==> src/rtl/if_fetch_queue_if.sv <==
// Fetch-queue bundle: imem address/data, redirect request and the decode handshake.
// The master side is the fetch queue; the slave side is the imem plus decode environment.
interface if_fetch_queue_if;
    logic [31:0] imem_addr_o;
    logic [31:0] imem_inst_i;
    logic        redirect_i;
    logic [31:0] redirect_pc_i;
    logic        dec_ready_i;
    logic        dec_valid_o;
    logic [31:0] dec_inst_o;
    logic [31:0] dec_pc_o;
    logic        misalign_o;
    logic        range_err_o;
    logic        halt_o;

    modport master (
        output imem_addr_o, dec_valid_o, dec_inst_o, dec_pc_o,
               misalign_o, range_err_o, halt_o,
        input  imem_inst_i, redirect_i, redirect_pc_i, dec_ready_i
    );

    modport slave (
        input  imem_addr_o, dec_valid_o, dec_inst_o, dec_pc_o,
               misalign_o, range_err_o, halt_o,
        output imem_inst_i, redirect_i, redirect_pc_i, dec_ready_i
    );
endinterface

==> src/rtl/if_fetch_queue.sv <==
// Instruction-fetch front end: drives the fetch PC to a combinational imem, queues
// {pc, inst} pairs and hands them to decode; handles redirects and halts on bad PCs.
module if_fetch_queue #(
    parameter logic [31:0] RESET_PC = 32'h0000_0000,
    parameter int          DEPTH    = 4,
    parameter int          IMEM_AW  = 13
) (
    input  logic            clk_i,
    input  logic            rst_ni,
    if_fetch_queue_if.master bus
);

    localparam int          PW      = $clog2(DEPTH);
    localparam logic [PW:0] FULL_C  = (PW+1)'(DEPTH);
    localparam logic [31:0] NOP     = 32'h0000_0013;

    typedef enum logic [1:0] {
        BOOT = 2'd0,
        RUN  = 2'd1,
        HALT = 2'd2
    } state_t;

    state_t        state_reg;
    logic [31:0]   fpc_reg;
    logic [PW:0]   count_reg;
    logic [PW:0]   count_next;
    logic [PW-1:0] rd_ptr_reg;
    logic [PW-1:0] wr_ptr_reg;
    logic          misalign_reg;
    logic          range_err_reg;

    logic [31:0]   pc_mem   [DEPTH];
    logic [31:0]   inst_mem [DEPTH];

    logic          dec_valid;
    logic          enq;
    logic          deq;
    logic [32:0]   fpc_inc;
    logic          fpc_inc_oor;
    logic          redir_misalign;
    logic          redir_oor;

    assign dec_valid = (count_reg != '0);
    assign deq       = dec_valid && bus.dec_ready_i && !bus.redirect_i;
    // A full queue may still accept a word when the head leaves in the same cycle.
    assign enq       = (state_reg == RUN) && !bus.redirect_i &&
                       ((count_reg != FULL_C) || deq);

    assign fpc_inc        = {1'b0, fpc_reg} + 33'd4;
    assign fpc_inc_oor    = ((fpc_inc >> IMEM_AW) != '0);
    assign redir_misalign = (bus.redirect_pc_i[1:0] != 2'b00);
    assign redir_oor      = ((bus.redirect_pc_i >> IMEM_AW) != '0);

    always_comb begin
        count_next = count_reg;
        if (enq && !deq) begin
            count_next = count_reg + (PW+1)'(1);
        end else if (!enq && deq) begin
            count_next = count_reg - (PW+1)'(1);
        end
    end

    // Queue storage has no reset; only entries below count are ever observed.
    generate
        for (genvar gi = 0; gi < DEPTH; gi++) begin : g_entry
            always_ff @(posedge clk_i) begin
                if (enq && (wr_ptr_reg == PW'(gi))) begin
                    pc_mem[gi]   <= fpc_reg;
                    inst_mem[gi] <= bus.imem_inst_i;
                end
            end
        end
    endgenerate

    always_ff @(posedge clk_i or negedge rst_ni) begin
        if (!rst_ni) begin
            state_reg     <= BOOT;
            fpc_reg       <= RESET_PC;
            count_reg     <= '0;
            rd_ptr_reg    <= '0;
            wr_ptr_reg    <= '0;
            misalign_reg  <= 1'b0;
            range_err_reg <= 1'b0;
        end else if (bus.redirect_i) begin
            // Redirect wins over enqueue and dequeue; the current head is dropped.
            count_reg  <= '0;
            rd_ptr_reg <= '0;
            wr_ptr_reg <= '0;
            fpc_reg    <= bus.redirect_pc_i;
            if (redir_misalign || redir_oor) begin
                state_reg     <= HALT;
                misalign_reg  <= misalign_reg | redir_misalign;
                range_err_reg <= range_err_reg | redir_oor;
            end else begin
                state_reg     <= RUN;
                misalign_reg  <= 1'b0;
                range_err_reg <= 1'b0;
            end
        end else begin
            count_reg <= count_next;
            if (state_reg == BOOT) begin
                state_reg <= RUN;
            end
            if (enq) begin
                wr_ptr_reg <= wr_ptr_reg + PW'(1);
                fpc_reg    <= fpc_inc[31:0];
                // The last legal word is already queued; stop before fetching beyond imem.
                if (fpc_inc_oor) begin
                    range_err_reg <= 1'b1;
                    state_reg     <= HALT;
                end
            end
            if (deq) begin
                rd_ptr_reg <= rd_ptr_reg + PW'(1);
            end
        end
    end

    assign bus.imem_addr_o = fpc_reg;
    assign bus.dec_valid_o = dec_valid;
    assign bus.dec_pc_o    = dec_valid ? pc_mem[rd_ptr_reg]   : 32'h0;
    assign bus.dec_inst_o  = dec_valid ? inst_mem[rd_ptr_reg] : NOP;
    assign bus.misalign_o  = misalign_reg;
    assign bus.range_err_o = range_err_reg;
    assign bus.halt_o      = (state_reg == HALT);

endmodule

==> src/flat_wrapper.sv <==
// flat-port wrapper written by rule: the top's interface ports become plain ports
module if_fetch_queue_flat 
#(
    parameter logic [31:0] RESET_PC = 32'h0000_0000,
    parameter int          DEPTH    = 4,
    parameter int          IMEM_AW  = 13
)
  (clk_i, rst_ni, bus_imem_addr_o, bus_dec_valid_o, bus_dec_inst_o, bus_dec_pc_o, bus_misalign_o, bus_range_err_o, bus_halt_o, bus_imem_inst_i, bus_redirect_i, bus_redirect_pc_i, bus_dec_ready_i);
  if_fetch_queue_if bus_i ();
  input  logic clk_i;
  input  logic rst_ni;
  output wire logic [$bits(bus_i.imem_addr_o)-1:0] bus_imem_addr_o;
  output wire logic [$bits(bus_i.dec_valid_o)-1:0] bus_dec_valid_o;
  output wire logic [$bits(bus_i.dec_inst_o)-1:0] bus_dec_inst_o;
  output wire logic [$bits(bus_i.dec_pc_o)-1:0] bus_dec_pc_o;
  output wire logic [$bits(bus_i.misalign_o)-1:0] bus_misalign_o;
  output wire logic [$bits(bus_i.range_err_o)-1:0] bus_range_err_o;
  output wire logic [$bits(bus_i.halt_o)-1:0] bus_halt_o;
  input wire logic [$bits(bus_i.imem_inst_i)-1:0] bus_imem_inst_i;
  input wire logic [$bits(bus_i.redirect_i)-1:0] bus_redirect_i;
  input wire logic [$bits(bus_i.redirect_pc_i)-1:0] bus_redirect_pc_i;
  input wire logic [$bits(bus_i.dec_ready_i)-1:0] bus_dec_ready_i;
  assign bus_imem_addr_o = bus_i.imem_addr_o;
  assign bus_dec_valid_o = bus_i.dec_valid_o;
  assign bus_dec_inst_o = bus_i.dec_inst_o;
  assign bus_dec_pc_o = bus_i.dec_pc_o;
  assign bus_misalign_o = bus_i.misalign_o;
  assign bus_range_err_o = bus_i.range_err_o;
  assign bus_halt_o = bus_i.halt_o;
  assign bus_i.imem_inst_i = bus_imem_inst_i;
  assign bus_i.redirect_i = bus_redirect_i;
  assign bus_i.redirect_pc_i = bus_redirect_pc_i;
  assign bus_i.dec_ready_i = bus_dec_ready_i;
  if_fetch_queue #(.RESET_PC(RESET_PC), .DEPTH(DEPTH), .IMEM_AW(IMEM_AW)) u_core (.clk_i(clk_i), .rst_ni(rst_ni), .bus(bus_i));
endmodule
==> config.mk <==
export PLATFORM = ihp-sg13g2
export DESIGN_NAME = if_fetch_queue_flat
export DESIGN_NICKNAME = d
export VERILOG_FILES = /design/src/rtl/if_fetch_queue_if.sv /design/src/rtl/if_fetch_queue.sv /design/src/flat_wrapper.sv
export SDC_FILE = /design/constraint.sdc
export NUM_CORES = 1
export LEC_CHECK = 0
export ABC_AREA = 0
export BUFFER_PORTS_ARGS = -buffer_cell sg13g2_buf_2
export CAP_MARGIN = 20
export CORE_MARGIN = 25
export CORE_UTILIZATION = 59
export DETAILED_ROUTE_END_ITERATION = 8
export PLACE_DENSITY = 0.86
export SETUP_SLACK_MARGIN = 0.5
export SLEW_MARGIN = 20
export SYNTH_ARGS = -nofsm -noshare
export SYNTH_HDL_FRONTEND = slang
export SYNTH_SLANG_ARGS = --single-unit
==> constraint.sdc <==
create_clock -name clk_i -period 2.84 [get_ports clk_i]
set_input_delay 0.568 -clock clk_i [delete_from_list [all_inputs] [get_ports clk_i]]
set_output_delay 0.568 -clock clk_i [all_outputs]
set_load 0.01 [all_outputs]
==> results of run 1 <==
[worst reg2reg max path: stages (launching register included)]
cell and delay [ps]:
dfrbpq_1 300, nand3_1 170, nor4_1 380, nand4_1 510
o21ai_1 210, nand3_1 110
[worst max path at each step]
stage,from,slack [ps],end
finish,u_core.rd_ptr_reg[0]$_DFFE_PN0P_,590,bus_dec_inst_o[16]
global route,u_core.rd_ptr_reg[0]$_DFFE_PN0P_,460,bus_dec_inst_o[12]
CTS,u_core.rd_ptr_reg[0]$_DFFE_PN0P_,500,bus_dec_inst_o[19]
detailed placement,bus_dec_ready_i,770,u_core.inst_mem[3][10]$_DFFE_PP_
global placement,bus_dec_ready_i,810,u_core.inst_mem[3][8]$_DFFE_PP_
floorplan,bus_dec_ready_i,1300,u_core.bus.imem_addr_o[26]$_DFFE_PN0P_
[layout make-up]
cell class              instances  area [um^2]  share of cell area, %
multi-input cells             617        10100                   32.4
repair buffers                289         2440                   7.83
flip-flops and latches        299        14600                   47.0
tie cells                     256         1860                   5.96
inverters                      12         65.3                  0.209
clock buffers                  50         2070                   6.64
[cells in the mapped netlist, types with 9 or more instances]
master	instances
o21ai_1	35
nand3_1	15
buf_8	35
xor2_1	9
a21o_1	9
nor2b_1	73
xnor2_1	16
buf_4	18
nor2_1	18
buf_1	27
nand4_1	9
mux2_1	256
nand2_1	41
buf_2	20
inv_1	12
mux4_1	64
dfrbpq_1	299
nor4_1	14
[through the flow]
stage / util (%) / setup slack (ps) / area (um^2) / power [mW]
4_1_cts: 71.0 / 504 / 31200 / 9.79
5_1_grt: 71.0 / 463 / 31200 / 9.99
3_5_place_dp: 66.3 / 766 / 29100 / 6.28
6_report: 71.0 / 590 / 31200 / 9.78
2_1_floorplan: - / 1300 / 28400 / 6.15
3_3_place_gp: 66.3 / 808 / 29100 / 6.26
[where the power goes]
part           switching (mW)  internal, mW  total, mW
Sequential             0.0723          5.82       5.90
Combinational           0.195         0.153      0.348
Clock                    1.21          2.32       3.54
Total                    1.48          8.30       9.78
[metal layers]
layer	part of all wire, %	GRT usage, %	vias to the layer above
Metal2	54	23.0	4194
Metal1	-	-	4733
Metal4	1.7	0.239	2
Metal5	0.034	0	-
Metal3	44	15.3	111
[logic make-up after synthesis]
group	synth area share, %
other	0.0274
muxes	26.7
and+or+nand+nor	8.08
xor gates and xnor gates	1.37
buffers and inverters	6.63
DFF	55.3
AOI/OAI and AO/OA	1.93
==> metrics, run 1 <==
Max Clk Rate 0.444 GHz; final number of hold-violating endpoints 0; wire length per cell 32.5 um; GRT Residual Overflow 0; Worst Path Buf+Inv 3; clock tree buffer depth 3; CP required 2270 ps; crit path DAT 1680 ps; skew final 6.70 ps; DIE WIDTH 262 um; min-delay src u_core.pc_mem[3][6]$_DFFE_PP_; Fillers 1798; final WL 49.6 mm; outcome finished clean; TritonCTS Buffers 47; Max FO, Critical Path 8; first-pass GRT wire length 75.2 mm; Post-CTS Hold Fix Bufs 0; commonest non-fill, non-tap cell in the layout dfrbpq_1; Final #Nets 1590; Synth Warn # 1; GRT Util Overall 9.43%; critical path's slowest cell dfrbpq_1; Top-Level Pins 168; Initial DRC Count about 410; mapped cell area 26500 um^2; hold_ws 283 ps; Final setup viols 0; Vias per Instance 5.94; most frequent cells in the layout 299 x dfrbpq_1, 256 x mux2_1, 256 x tiehi; min Tclk post-route 2250 ps; #FFs+latches synth roughly 300; RSZ-0062 raised after global routing yes; latest clock arrival within the worst-skew pair 300 ps; reg-to-reg startpoint u_core.bus.imem_addr_o[17]$_DFFE_PN0P_; Static Leak around 1000 nW; Max stage delay on crit path 360 ps; HP Class flip-flop to flip-flop; crit-path leading delay family buffers and inverters; Max-Cap Viols 0; crit path capture type output pin; Rel. slew slack 77.8%; die height 262 um; core area approximately 44000 um^2; Starting Density 60.4%; max-fanout violation count 0; Root Driver buf_8; flop-to-flop setup slack 1030 ps; top_reg_cell synth dfrbpq_1; number of global-route vias before repair 9939; initial antenna violation count 0; dpl hpwl 37.6 mm; WS Path Type flip-flop to output pin; Avg Cell Area, Syn 25.6 um^2; Routed Metal2 length 26.7 mm; Routed Antenna Nets 0; CP Cell Sequence buf_2 > buf_1 > mux4_1 > nor2b_1 > buf_2; DRC violations left 0; WL Metal4 roughly 860 um; Max VDD drop ~5300 uV; largest net degree at the start of global routing 9; Worst setup SP type flip-flop; Hold Path End u_core.pc_mem[3][6]$_DFFE_PP_; Area growth syn-to-layout 17.6%; CTS tree built; Final Wtd Congestion 0.545; vias between 9000 and 10000; largest area contributor in the netlist dfrbpq_1; post_cts resized 0; Reg clk slew, reported paths ~30 ps; setup bufs post-CTS 0; DR pass1 iterations 5; Synth cell types 36; Tapcell Cnt 0; Antenna diodes 0; period utilization 79.2%; max-slew violation count 0; worst slew pin tran 557 ps; r2r worst-path depth 5; CTS H-tree lvls 3; setup TNS 0 ps; total die area around 70000 um^2; dpl cells 1473; CTS Sinks 299; Post-Layout Cell Count 1523; Detail Route Metal3 WL 22.0 mm; Rows 55; Power per Cell Area 314 nW/um^2; share of cells above drive strength 1 16.5%; sequential area share after synthesis 55.3%; Synth area leaders dfrbpq_1 55%, mux2_1 18%, mux4_1 9.2%; Mapped Cells 1034; Worst path depth 5; most used cell along the critical path buf_2; R2R Path End u_core.bus.imem_addr_o[31]$_DFFE_PN0P_; Yosys top cell area share 55.3%; Hold Path Depth 2; Port Buffers 167
(Power assumes the default switching activity.)
==> run 2, diff against run 1 <==
- clock period: 2.84 -> 2.35 ns (I/O delays scaled with it)
==> metrics, run 2 (synthesis results as in run 1) <==
largest net degree at the start of global routing 9 (unchanged); Initial DRC Count 518 (+27%); fin area 31500 um^2 (+1.1%); die height 262 um (unchanged); CP required 1880 ps (-390 ps); WS Path Type flip-flop to output pin; WL Metal4 781 um (-8.9%); period utilization 74.8%; CTS tree built; r2r worst-path depth 6 (+1); CTS Sinks 299 (unchanged); TritonCTS Buffers 47 (unchanged); R2R Path End u_core.pc_mem[0][8]$_DFFE_PP_; DR pass1 iterations 4 (-1); Hold Path Depth 2 (unchanged); first-pass GRT wire length 75.1 mm (-0.16%); Routed Metal2 length 27.7 mm (+3.6%); max-slew violation count 0 (unchanged); RSZ-0062 raised after global routing yes; GRT Metal3 Usage 14.7% (-0.56 points); clock tree buffer depth 3 (unchanged); core area 43900 um^2 (unchanged); min Tclk post-route 1760 ps; total die area 68600 um^2 (unchanged); placed cell areas 29200 um^2 (+0.36%); Fillers 1735 (-3.5%); Final Wtd Congestion 0.547 (+0.46%); Routed Antenna Nets 0 (unchanged); Area growth syn-to-layout 18.9%; worst slew pin tran 499 ps (-57.9 ps); Reg clk slew, reported paths 30 ps (about the same); final number of hold-violating endpoints 0 (unchanged); Final setup viols 0 (unchanged); outcome finished clean; Metal4 Usage GRT 0.0565% (-0.18 points); Max-Cap Viols 0 (unchanged); Vias per Instance 5.86 (-1.2%); Hold Path End u_core.pc_mem[3][29]$_DFFE_PP_; Worst setup SP type flip-flop; share of cells above drive strength 1 17.9% (+1.4 points); number of global-route vias before repair 9888 (-0.51%); DIE WIDTH 262 um (unchanged); Max FO, Critical Path 7 (-1); reg-to-reg startpoint u_core.state_reg[1]$_DFF_PN0_; Final #Nets 1606 (+1.0%); skew final 9.24 ps (+2.54 ps); latest clock arrival within the worst-skew pair 310 ps (about the same); wire length per cell 32.3 um (-0.78%); Antenna diodes 0 (unchanged); Metal2 GRT Util 23.8% (+0.77 points); Top Usage Layer GRT Metal2; commonest non-fill, non-tap cell in the layout dfrbpq_1; Root Driver buf_8; Port Buffers 167 (unchanged); Tapcell Cnt 0 (unchanged); GRT Util Overall 9.40% (-0.029 points); HP Class flip-flop to flip-flop; DRC violations left 0 (unchanged); Max VDD drop 4290 uV (-19%); Rel. slew slack 80.1% (+2.3 points); initial antenna violation count 0 (unchanged); final WL 49.7 mm (+0.26%); Starting Density 60.4% (unchanged); Max Clk Rate 0.569 GHz; Rows 55 (unchanged); Static Leak 1020 nW (-0.30%); crit path DAT 1290 ps (-390 ps); crit path capture type output pin; flop-to-flop setup slack 710 ps (-320 ps); most frequent cells in the layout 296 x dfrbpq_1, 256 x mux2_1, 256 x tiehi; GRT Residual Overflow 0 (unchanged); min-delay src u_core.pc_mem[3][29]$_DFFE_PP_; max-fanout violation count 0 (unchanged); vias 9024 (-0.18%); dpl hpwl 37.7 mm (+0.27%); Power per Cell Area 375 nW/um^2 (+20%); CTS H-tree lvls 3 (unchanged); Detail Route Metal3 WL 21.2 mm (-3.4%); Top-Level Pins 168 (unchanged); setup TNS 0 ps (unchanged)
[run 2: timing repair]
action / CTS / global route
pin swaps: 0 / 2
setup buffers: 0 / 11
gates resized for setup: 19 / 14
hold buffers: 0 / 0
setup endpoints to repair: 61 / 54
[run 2: final cells by class]
| cell class | count | area (um^2) | share of cell area [%] |
|---|---|---|---|
| Timing Repair Buffer | 305 | 2760 | 8.77 |
| Multi-Input combinational cell | 617 | 10100 | 32.1 |
| Tie cell | 256 | 1860 | 5.89 |
| Inverter | 12 | 65.3 | 0.207 |
| Sequential cell | 299 | 14700 | 46.5 |
| Clock buffer | 50 | 2070 | 6.57 |
[run 2: worst max path at each step]
stage / from / slack, ps / endpoint
floorplan: bus_dec_ready_i / 910 / u_core.bus.imem_addr_o[26]$_DFFE_PN0P_
global placement: bus_dec_ready_i / 500 / u_core.pc_mem[0][11]$_DFFE_PP_
detailed placement: bus_dec_ready_i / 420 / u_core.pc_mem[0][14]$_DFFE_PP_
CTS: u_core.rd_ptr_reg[1]$_DFFE_PN0P_ / 480 / bus_dec_pc_o[2]
global route: u_core.rd_ptr_reg[1]$_DFFE_PN0P_ / 490 / bus_dec_pc_o[3]
finish: u_core.rd_ptr_reg[1]$_DFFE_PN0P_ / 590 / bus_dec_pc_o[3]
[run 2: worst max-delay path, stage by stage, from the launching register on]
cell	delay, ps
dfrbpq_2	240
buf_8	110
buf_1	130
buf_4	160
mux4_1	160
nor2b_1	80
buf_2	90
[run 2: power breakdown]
group / switching, mW / internal (mW) / total [mW]
Combinational: 0.237 / 0.184 / 0.422
Clock: 1.48 / 2.81 / 4.28
Sequential: 0.0848 / 7.04 / 7.12
[run 2: through the flow]
step | power, mW | hold slack [ps] | setup slack [ps] | utilization [%] | cells
detailed placement | 7.58 | 286 | 419 | 66.5 | 1478
floorplan | 7.43 | 262 | 907 | - | 1289
CTS | 11.8 | 293 | 480 | 71.4 | 1528
global route | 12.1 | 298 | 488 | 71.8 | 1539
global placement | 7.56 | 275 | 496 | 66.5 | 1478
finish | 11.8 | 288 | 593 | 71.8 | 1539
[run 2: routing by layer]
metal	up-vias	share of wire, %
Metal1	4769	-
Metal2	4129	56
Metal3	126	43
Metal4	0	1.6
Metal5	-	0
==> run 3, diff against run 2 <==
- ABC_AREA: 0 -> 1
- CORE_UTILIZATION: 59 -> 58
- PLACE_DENSITY: 0.86 -> 0.85
- clock period: 2.35 -> 1.8 ns (I/O delays scaled with it)
==> metrics, run 3 <==
outcome finished with violations; failing checks setup timing; Fillers 287 (-83%); Power per Cell Area 498 nW/um^2 (+33%); setup TNS -23340 ps (-23340 ps); largest area contributor in the netlist dfrbpq_1; worst slew pin tran 382 ps (-116 ps); number of global-route vias before repair 15731 (+59%); dpl hpwl 45.7 mm (+21%); Hold Path End u_core.inst_mem[2][15]$_DFFE_PP_; Max Clk Rate 0.332 GHz; Comb pwr share 30.7% (+27 points); Rows 55 (unchanged); Avg Cell Area, Syn 15.3 um^2 (-40%); Mapped Cells 1718 (+66%); vias 19013 (+110%); DRC violations left 0 (unchanged); Static Leak 722 nW (-29%); sw frac 26.1% (+11 points); initial antenna violation count 0 (unchanged); RSZ-0062 raised after global routing yes; period utilization 168%; Reg power frac 41.7% (-18 points); Worst setup SP type flip-flop; Reg clk slew, reported paths 30 ps (about the same); Port Buffers 167 (unchanged); share of cells above drive strength 1 38.7% (+21 points); reg-to-reg startpoint u_core.bus.imem_addr_o[3]$_DFFE_PN0P_; max-slew violation count 0 (unchanged); max-fanout violation count 0 (unchanged); DIE WIDTH 263 um (+0.36%); Synth cell types 27 (-25%); Final setup viols 191 (+191); top cells by count, synth 299 x dfrbpq_1, 287 x o21ai_1, 258 x nand2_1; Synth Warn # 1 (unchanged); skew final 12.5 ps (+3.28 ps); crit path DAT 3200 ps (+1910 ps); GRT Util Overall 15.2% (+5.8 points); die height 263 um (+0.36%); clock tree buffer depth 3 (unchanged); CTS H-tree lvls 3 (unchanged); TritonCTS Buffers 47 (unchanged); final number of hold-violating endpoints 0 (unchanged); Top-Level Pins 168 (unchanged); first-pass GRT wire length 122 mm (+62%); Routed Antenna Nets 0 (unchanged); Max VDD drop 10700 uV (+150%); sequential area share after synthesis 55.7% (+0.46 points); GRT Residual Overflow 0 (unchanged); Place WS -576 ps (-995 ps); Clk network pwr share 27.6% (-8.6 points); wire length per cell 43.8 um (+36%); Yosys top cell area share 55.7% (+0.46 points); WL Metal4 23.2 mm (+2900%); Final Power 21.6 mW (+83%); Max FO, Critical Path 3 (-4); min Tclk post-route 3020 ps; final setup margin -1220 ps (-1810 ps); HP Class input pin to flip-flop; R2R Path End u_core.state_reg[1]$_DFF_PN0_; Synth area leaders dfrbpq_1 56%, o21ai_1 9.9%, nand2_1 7.1%; Final #Nets 2607 (+62%); final WL 111 mm (+120%); Detail Route Metal3 WL 38.4 mm (+81%); Psw 5.64 mW (+210%); latest clock arrival within the worst-skew pair 320 ps (about the same); r2r worst-path depth 23 (+17); total die area 69100 um^2 (+0.72%); core area 44100 um^2 (+0.45%); Area growth syn-to-layout 65.0%; count leader, synth dfrbpq_1; FF+latch area 14700 um^2 (about the same); Vias per Instance 7.49 (+28%); Root Driver buf_8; CTS Sinks 299 (unchanged); Post-CTS Hold Fix Bufs 0 (unchanged); top_reg_cell synth dfrbpq_1; Tapcell Cnt 0 (unchanged); WS Path Type flip-flop to flip-flop; mapped cell area 26300 um^2 (-0.83%); min-delay src bus_imem_inst_i[15]; #FFs+latches synth 299 (unchanged); Power Internal 15.9 mW (+59%); commonest non-fill, non-tap cell in the layout dfrbpq_1; Hold Path Depth 3 (+1); Rel. slew slack 84.8% (+4.6 points); most frequent cells in the layout 290 x dfrbpq_1, 287 x o21ai_1, 256 x tiehi; Starting Density 59.6% (-0.77 points); largest net degree at the start of global routing 9 (unchanged); CTS tree built; CP required 1980 ps (+100 ps); crit path capture type flip-flop; Routed Metal2 length 48.9 mm (+76%); Max-Cap Viols 0 (unchanged); Initial DRC Count 3084 (+500%); flop-to-flop setup slack -1220 ps (-1930 ps); top routing layer used Metal5; Final Wtd Congestion 0.561 (+2.6%); Antenna diodes 0 (unchanged); Multi-input gate area 11700 um^2 (+16%); DR pass1 iterations 5 (+1)
[run 3: per-stage QoR]
step	cells	area [um^2]	hold slack [ps]	util, %
2_1_floorplan	1973	30500	265	-
3_3_place_gp	2290	32100	275	72.8
3_5_place_dp	2291	32100	278	72.8
4_1_cts	2466	39400	198	89.4
5_1_grt	2540	43400	190	98.3
6_report	2540	43400	219	98.3
[run 3: cells by family (layout without fill, tap and decap cells)]
kind of cell    count (synthesis)  in the layout  share of synthesized area, %
compound gates                520            520                          18.2
other cells                     1            256                        0.0276
buf+inv                       286            853                          6.86
flops                         299            299                          55.7
simple gates                  604            604                          18.8
xor+xnor                        8              8                         0.442
[run 3: worst max path at each step]
stage / from / end
floorplan: u_core.bus.imem_addr_o[2]$_DFFE_PN0P_ / u_core.state_reg[0]$_DFF_PN0_
global placement: u_core.bus.imem_addr_o[2]$_DFFE_PN0P_ / u_core.state_reg[0]$_DFF_PN0_
detailed placement: u_core.bus.imem_addr_o[2]$_DFFE_PN0P_ / u_core.state_reg[0]$_DFF_PN0_
CTS: u_core.bus.imem_addr_o[3]$_DFFE_PN0P_ / u_core.state_reg[0]$_DFF_PN0_
global route: u_core.bus.imem_addr_o[3]$_DFFE_PN0P_ / u_core.state_reg[1]$_DFF_PN0_
finish: u_core.bus.imem_addr_o[3]$_DFFE_PN0P_ / u_core.state_reg[1]$_DFF_PN0_
[run 3: worst max-delay path: stages, from the launching register on]
cell and delay, ps:
dfrbpq_2 200, nand2_2 80, nor3_2 90, buf_1 90, buf_1 90, nand3_1 140
nor3_2 120, nand3_1 170, nor3_2 150, nand3_1 220, nand2_1 110, nand2_2 90
nor2_1 130, nand2_1 90, nor2_1 130, nand2_1 140, nor2_2 90, nand3_1 110
nor2b_1 100, nand3_1 120, nor2b_2 70, nand3_1 150, nand2_2 90, a21oi_1 100
[run 3: timing repair]
action,in CTS,in global routing
setup endpoints to repair,359,359
pin swaps,117,92
resized for setup,481,385
setup buffers,125,74
[run 3: routing by layer]
layer | track usage [%] | vias up
Metal1 | - | 7321
Metal2 | 40.6 | 9059
Metal3 | 19.6 | 2531
Metal4 | 3.21 | 102
Metal5 | 0.100 | -
[run 3: area by class of cell]
class	count	share of cell area (%)
Clock buffer	50	4.78
Inverter	155	2.07
Multi-Input combinational cell	1132	27.0
Sequential cell	299	33.8
Tie cell	256	4.28
Timing Repair Buffer	648	28.1
[run 3: power groups by stage]
stage	Combinational [mW]	Clock [mW]	Sequential, mW
after detailed placement	2.91	0	9.07
after global routing	6.84	6.07	9.01
after CTS	5.11	5.61	8.99
final	6.63	5.95	9.01
after floorplan	1.52	0	9.04
after global placement	2.85	0	9.06
